===== src/rtl/ssp_serdes.sv =====
// TI synchronous-serial SSP serialiser/deserialiser: divided SSPCLKOUT, MSB-first transmit, synchronised receive.
// Latency: TX word starts one SSPCLKOUT period (frame pulse) after the pop; RX strobe 3 PCLK after LSB sample edge.
// Backpressure: none on the FIFO side; TxIsEmpty is only looked at on tick_rise, RxNextWord must be accepted.
module ssp_serdes #(
    parameter int DATA_WIDTH = 8,
    parameter int CLK_DIV    = 2
) (
    input  logic                  PCLK,
    input  logic                  CLEAR_B,
    input  logic                  LBM,
    input  logic [DATA_WIDTH-1:0] TxData,
    input  logic                  TxIsEmpty,
    output logic                  TxNextWord,
    output logic [DATA_WIDTH-1:0] RxData,
    output logic                  RxNextWord,
    input  logic                  SSPCLKIN,
    input  logic                  SSPFSSIN,
    input  logic                  SSPRXD,
    output logic                  SSPCLKOUT,
    output logic                  SSPFSSOUT,
    output logic                  SSPTXD,
    output logic                  SSPOE_B
);
    localparam int DIV_W = $clog2(CLK_DIV);
    localparam int CNT_W = $clog2(DATA_WIDTH);
    localparam logic [DIV_W-1:0] DIV_LAST = DIV_W'(CLK_DIV - 1);
    localparam logic [DIV_W-1:0] DIV_HALF = DIV_W'(CLK_DIV / 2);
    localparam logic [CNT_W-1:0] CNT_LAST = CNT_W'(DATA_WIDTH - 1);

    logic [DIV_W-1:0] div_cnt;
    logic [DIV_W-1:0] div_nxt;
    logic             tick_rise;

    assign div_nxt   = (div_cnt == DIV_LAST) ? '0 : div_cnt + DIV_W'(1);
    assign tick_rise = (div_cnt == DIV_HALF - DIV_W'(1));

    always_ff @(posedge PCLK or negedge CLEAR_B) begin
        if (!CLEAR_B) begin
            div_cnt   <= '0;
            SSPCLKOUT <= 1'b0;
        end else begin
            div_cnt   <= div_nxt;
            SSPCLKOUT <= (div_nxt >= DIV_HALF);
        end
    end

    typedef enum logic [1:0] {TX_IDLE, TX_FRAME, TX_SHIFT} tx_state_t;

    tx_state_t             tx_state;
    logic [DATA_WIDTH-1:0] shift_out;
    logic [CNT_W-1:0]      bit_cnt;
    logic                  pend;
    logic                  tx_load;

    assign tx_load    = ((tx_state == TX_IDLE) && !TxIsEmpty) ||
                        ((tx_state == TX_SHIFT) && (bit_cnt == '0) && pend);
    // Gated by CLEAR_B so no pop can escape while the block is held in reset.
    assign TxNextWord = CLEAR_B && tick_rise && tx_load;
    assign SSPTXD     = !SSPOE_B && shift_out[DATA_WIDTH-1];

    always_ff @(posedge PCLK or negedge CLEAR_B) begin
        if (!CLEAR_B) begin
            tx_state  <= TX_IDLE;
            shift_out <= '0;
            bit_cnt   <= '0;
            pend      <= 1'b0;
            SSPFSSOUT <= 1'b0;
            SSPOE_B   <= 1'b1;
        end else if (tick_rise) begin
            case (tx_state)
                TX_IDLE: begin
                    if (!TxIsEmpty) begin
                        shift_out <= TxData;
                        SSPFSSOUT <= 1'b1;
                        tx_state  <= TX_FRAME;
                    end
                end
                TX_FRAME: begin
                    SSPFSSOUT <= 1'b0;
                    SSPOE_B   <= 1'b0;
                    bit_cnt   <= CNT_LAST;
                    tx_state  <= TX_SHIFT;
                end
                TX_SHIFT: begin
                    if (bit_cnt != '0) begin
                        shift_out <= {shift_out[DATA_WIDTH-2:0], 1'b0};
                        bit_cnt   <= bit_cnt - CNT_W'(1);
                        // Frame pulse for a follow-on word overlaps this word's LSB.
                        if (bit_cnt == CNT_W'(1)) begin
                            SSPFSSOUT <= !TxIsEmpty;
                            pend      <= !TxIsEmpty;
                        end
                    end else if (pend) begin
                        shift_out <= TxData;
                        SSPFSSOUT <= 1'b0;
                        pend      <= 1'b0;
                        bit_cnt   <= CNT_LAST;
                    end else begin
                        SSPOE_B  <= 1'b1;
                        tx_state <= TX_IDLE;
                    end
                end
                default: tx_state <= TX_IDLE;
            endcase
        end
    end

    logic       clk_src, fss_src, rxd_src;
    logic [1:0] clk_sync, fss_sync, rxd_sync;
    logic       clk_hist;
    logic       rx_sample;

    assign clk_src   = LBM ? SSPCLKOUT : SSPCLKIN;
    assign fss_src   = LBM ? SSPFSSOUT : SSPFSSIN;
    assign rxd_src   = LBM ? SSPTXD    : SSPRXD;
    assign rx_sample = clk_hist && !clk_sync[1];

    always_ff @(posedge PCLK or negedge CLEAR_B) begin
        if (!CLEAR_B) begin
            clk_sync <= '0;
            fss_sync <= '0;
            rxd_sync <= '0;
            clk_hist <= 1'b0;
        end else begin
            clk_sync <= {clk_sync[0], clk_src};
            fss_sync <= {fss_sync[0], fss_src};
            rxd_sync <= {rxd_sync[0], rxd_src};
            clk_hist <= clk_sync[1];
        end
    end

    typedef enum logic {RX_IDLE, RX_SHIFT} rx_state_t;

    rx_state_t             rx_state;
    logic [DATA_WIDTH-2:0] shift_in;
    logic [CNT_W-1:0]      rx_cnt;

    always_ff @(posedge PCLK or negedge CLEAR_B) begin
        if (!CLEAR_B) begin
            rx_state   <= RX_IDLE;
            shift_in   <= '0;
            rx_cnt     <= '0;
            RxData     <= '0;
            RxNextWord <= 1'b0;
        end else begin
            RxNextWord <= 1'b0;
            if (rx_sample) begin
                case (rx_state)
                    RX_IDLE: begin
                        if (fss_sync[1]) begin
                            rx_cnt   <= '0;
                            rx_state <= RX_SHIFT;
                        end
                    end
                    RX_SHIFT: begin
                        if (rx_cnt == CNT_LAST) begin
                            RxData     <= {shift_in, rxd_sync[1]};
                            RxNextWord <= 1'b1;
                            rx_cnt     <= '0;
                            if (!fss_sync[1]) rx_state <= RX_IDLE;
                        end else if (fss_sync[1]) begin
                            rx_cnt <= '0;
                        end else begin
                            shift_in <= {shift_in[DATA_WIDTH-3:0], rxd_sync[1]};
                            rx_cnt   <= rx_cnt + CNT_W'(1);
                        end
                    end
                    default: rx_state <= RX_IDLE;
                endcase
            end
        end
    end
endmodule


===== config.mk =====
export PLATFORM = asap7
export DESIGN_NAME = ssp_serdes
export DESIGN_NICKNAME = d
export VERILOG_FILES = /design/src/rtl/ssp_serdes.sv
export SDC_FILE = /design/constraint.sdc
export NUM_CORES = 1
export LEC_CHECK = 0
export BUFFER_PORTS_ARGS = -buffer_cell BUFx4_ASAP7_75t_R
export CORE_MARGIN = 1
export CORE_UTILIZATION = 64
export CORNER = BC
export CTS_BUF_LIST = BUFx8_ASAP7_75t_R
export CTS_CLUSTER_SIZE = 8
export DETAILED_ROUTE_END_ITERATION = 12
export PLACE_DENSITY = 0.95
export REMOVE_ABC_BUFFERS = 1
export SYNTH_ARGS = -nofsm -noshare
export SYNTH_HDL_FRONTEND = slang
export SYNTH_SLANG_ARGS = --single-unit

===== constraint.sdc =====
# times in ps, capacitances in fF
create_clock -name PCLK -period 380 [get_ports PCLK]
set_input_delay 19 -clock PCLK [delete_from_list [all_inputs] [get_ports PCLK]]
set_output_delay 19 -clock PCLK [all_outputs]
set_load 2 [all_outputs]

==> impl_metrics.csv <==
group,metric,value,unit
drt,route.vias.total,2097,
cts,tritoncts,"built",
critical_path,cp-start-kind,"flop",
critical_path,crit_arrival,199,ps
place,port-buffer-count,28,
floorplan,row_count,25,
timing,clock.fmax,4580,MHz
floorplan,core_area,47.02,um^2
grt,globalRoutem4Util,0.02917,
cts,cts_max_level,2,
drt,m4WireLength,46,um
grt,first_pass_grt_wire_length,840,um
grt,largest_net_degree_at_the_start_of_global_routing,46,
cts,post-cts-setup-buffer-count,0,
drt,m2_length,154,um
synth,post_synth.cell_area_avg,0.1533,um^2
critical_path,worstPathRequired,361,ps
drt,routed_wire_length_per_instance,1.533,um
layout,fillers,218,
grt,grt_use_m3,0.1838,
grt,gr-usage-all-layers,0.08118,
power,pwr_density_cell,17900,nW/um^2
layout,final_antenna_diode_count,0,
drt,postRouteAntennaNets,0,
timing,finalCritPeriodShare,0.5746,
timing,worst_slew_pin_slew,105.4,ps
outcome,failed_checks,"negative hold slack",
drt,detailedRoute.firstPassIterationCount,3,
floorplan,fp.dieH,9.008,um
synth,ys_top_cells_by_area,"DFFASRHQNx1_ASAP7_75t_R 53%, AOI21x1_ASAP7_75t_R 8.5%, AND2x2_ASAP7_75t_R 5.8%",
job,cap_violations,0,
layout,finish.instance_area,38.27,um^2
drt,post-route-drc-count,0,
layout,multi_input_area,12.35,um^2
synth,yosys.cell_types.count,30,
layout,layout.nets,294,
min_path,hold_path_class,"input pin to asynchronous set/reset pin",
cts,clk_path_buf_depth,2,
cts,cts_repair_resize_count,0,
drt,drt-initial-drc-count,23,
power,worst_ir_drop_vdd,4.153,mV
cts,root_cell_of_the_clock_tree,"BUFx8_ASAP7_75t_R",
cts,clk-insertion-delay-late,37,ps
place,hpwlAfterDp,374.8,um
synth,syn_inst,205,
synth,seq_area_frac_synth,0.5306,
outcome,outcome,"finished with violations",
drt,postRouteWirelength,506,um
floorplan,initial_utilization,0.6685,
timing,final.setup_skew,2.323,ps
grt,use_m2,0.1551,
cts,cts_sinks,44,
cts,post_cts_hold_buffer_count,4,
grt,first_global_vias,1974,
critical_path,critical_path_class,"flop to primary output",
place,globalplace.congestion,0.5074,
drt,wl_m3,286,um
synth,yosysWarnings,1,
power,p_leak,18.48,nW
critical_path,worstPathMaxFanout,13,
place,postPlaceCellArea,36.83,um^2
timing,timing.slew.headroom,0.6706,
timing,hold-worst-slack,-0.4818,ps
timing,finalSetupTns,0,ps
place,placed_insts,318,
layout,area_growth,21.76,%
timing,post-route-min-period,218.3,ps
timing,finalHoldViolations,2,
timing,finalMaxSlewViolations,0,
timing,finalSetupViolations,0,
grt,global_route.overflow_total,0,
floorplan,floorplan.die.width,9.008,um
synth,yosys_register_bits,44,
timing,rsz0062_at_grt,"false",
layout,seq_area,16.68,um^2
drt,viasPerCell,6.355,
layout,layout-drive-gt1-share,0.2821,
layout,commonest_cells_after_routing_fill_and_taps_aside,"44 x DFFASRHQNx1_ASAP7_75t_R, 44 x TIEHIx1_ASAP7_75t_R, 33 x INVx1_ASAP7_75t_R",
synth,mappedNetlistArea,31.43,um^2
cts,cts_buffers,5,
critical_path,cp-end-kind,"primary output",
floorplan,die_area,81.14,um^2
cts,path_clk_slew,14,ps
synth,yosys.area.top_type,"DFFASRHQNx1_ASAP7_75t_R",
synth,netlist.area_leader.share,0.5306,
layout,final_cells,330,
floorplan,i_o_pins,29,
grt,most_utilized_layer_in_the_global_route_result,"M3",
[Yosys cell counts]
| cell type | n |
|---|---|
| DFFASRHQNx1_ASAP7_75t_R | 44 |
| INVx1_ASAP7_75t_R | 33 |
| AOI21x1_ASAP7_75t_R | 23 |
| AND2x2_ASAP7_75t_R | 21 |
| OR3x1_ASAP7_75t_R | 9 |
| OR4x1_ASAP7_75t_R | 9 |
| AND3x1_ASAP7_75t_R | 8 |
| OA211x2_ASAP7_75t_R | 8 |
| AO21x1_ASAP7_75t_R | 7 |
| NAND2x1_ASAP7_75t_R | 6 |
| BUFx2_ASAP7_75t_R | 5 |
| OAI21x1_ASAP7_75t_R | 5 |
| BUFx6f_ASAP7_75t_R | 3 |
| OA21x2_ASAP7_75t_R | 3 |
| OAI22x1_ASAP7_75t_R | 3 |
| AO32x1_ASAP7_75t_R | 2 |
| INVx2_ASAP7_75t_R | 2 |
| NOR2x1_ASAP7_75t_R | 2 |
| AND4x1_ASAP7_75t_R | 1 |
| AND4x2_ASAP7_75t_R | 1 |
| AND5x1_ASAP7_75t_R | 1 |
| AO211x2_ASAP7_75t_R | 1 |
| AOI211x1_ASAP7_75t_R | 1 |
| AOI221x1_ASAP7_75t_R | 1 |
| NAND3x1_ASAP7_75t_R | 1 |
| OA22x2_ASAP7_75t_R | 1 |
| OR2x2_ASAP7_75t_R | 1 |
| OR5x1_ASAP7_75t_R | 1 |
| TIEHIx1_ASAP7_75t_R | 1 |
| XOR2x2_ASAP7_75t_R | 1 |
[state kept, by name (all words and copies together), names as in the netlist, 2 cells and up]
| register | count |
|---|---|
| tx_state | 2 |
| clk_sync | 2 |
| rxd_sync | 2 |
| shift_out | 8 |
| fss_sync | 2 |
| rx_cnt | 3 |
| shift_in | 7 |
| bit_cnt | 3 |
| RxData | 8 |
[kinds of logic (layout without fill, tap and decap cells)]
| group | Yosys count | after routing | share of synthesized area |
|---|---|---|---|
| other cells | 1 | 44 | 0.001391 |
| flops | 44 | 44 | 0.5306 |
| buf+inv | 43 | 75 | 0.07514 |
| compound gates | 55 | 55 | 0.2083 |
| simple gates | 61 | 61 | 0.1795 |
| xor+xnor | 1 | 1 | 0.005102 |
[power breakdown]
group          switching (mW)  internal [mW]
Sequential             0.0775          0.258
Combinational          0.0993          0.120
Clock                  0.0651         0.0651
Total                   0.242          0.443
[layer usage]
| layer | share of wire | vias up |
|---|---|---|
| M5 | 0.036 | 0 |
| M7 | 0 | - |
| M3 | 0.57 | 118 |
| M6 | 0 | 0 |
| M4 | 0.091 | 21 |
| M2 | 0.30 | 1163 |
| M1 | - | 795 |
[worst max-delay path, stage by stage, from the launching register on]
cell,delay [ps]
DFFASRHQNx1_ASAP7_75t_R,73
INVx2_ASAP7_75t_R,27
OAI21x1_ASAP7_75t_R,16
AND4x1_ASAP7_75t_R,24
BUFx4_ASAP7_75t_R,20
[per-stage QoR]
stage	setup slack (ps)	utilization	power, mW
after floorplan	183.9	-	0.4925
after global placement	172.2	0.7833	0.5509
after detailed placement	169.6	0.7833	0.5562
after CTS	165.0	0.8140	0.6847
after global routing	158.1	0.8140	0.7034
final	161.7	0.8140	0.6850
[area by class of cell]
type                            count  area share
Timing Repair Buffer               32     0.08229
Tie cell                           44     0.05029
Multi-Input combinational cell    117      0.3227
Sequential cell                    44      0.4358
Clock buffer                        5     0.02286
Inverter                           35     0.04076
Clock inverter                      3    0.007238
Tap cell                           50     0.03810
[path summary, 6_finish.rpt]
check,from,end,slack [ps],cells after the start
setup reg to reg,bit_cnt[0],shift_out[7],164,4
hold reg to reg,fss_sync[0],fss_sync[1],29,1
min in group PCLK,TxData[0],shift_out[0],6,4
max in group asynchronous,CLEAR_B,SSPOE_B,320,2
setup / recovery,tx_state[1],TxNextWord,162,4
hold / removal,CLEAR_B,RxData[5],-0.5,2
Power figures use the tool's default switching activity.
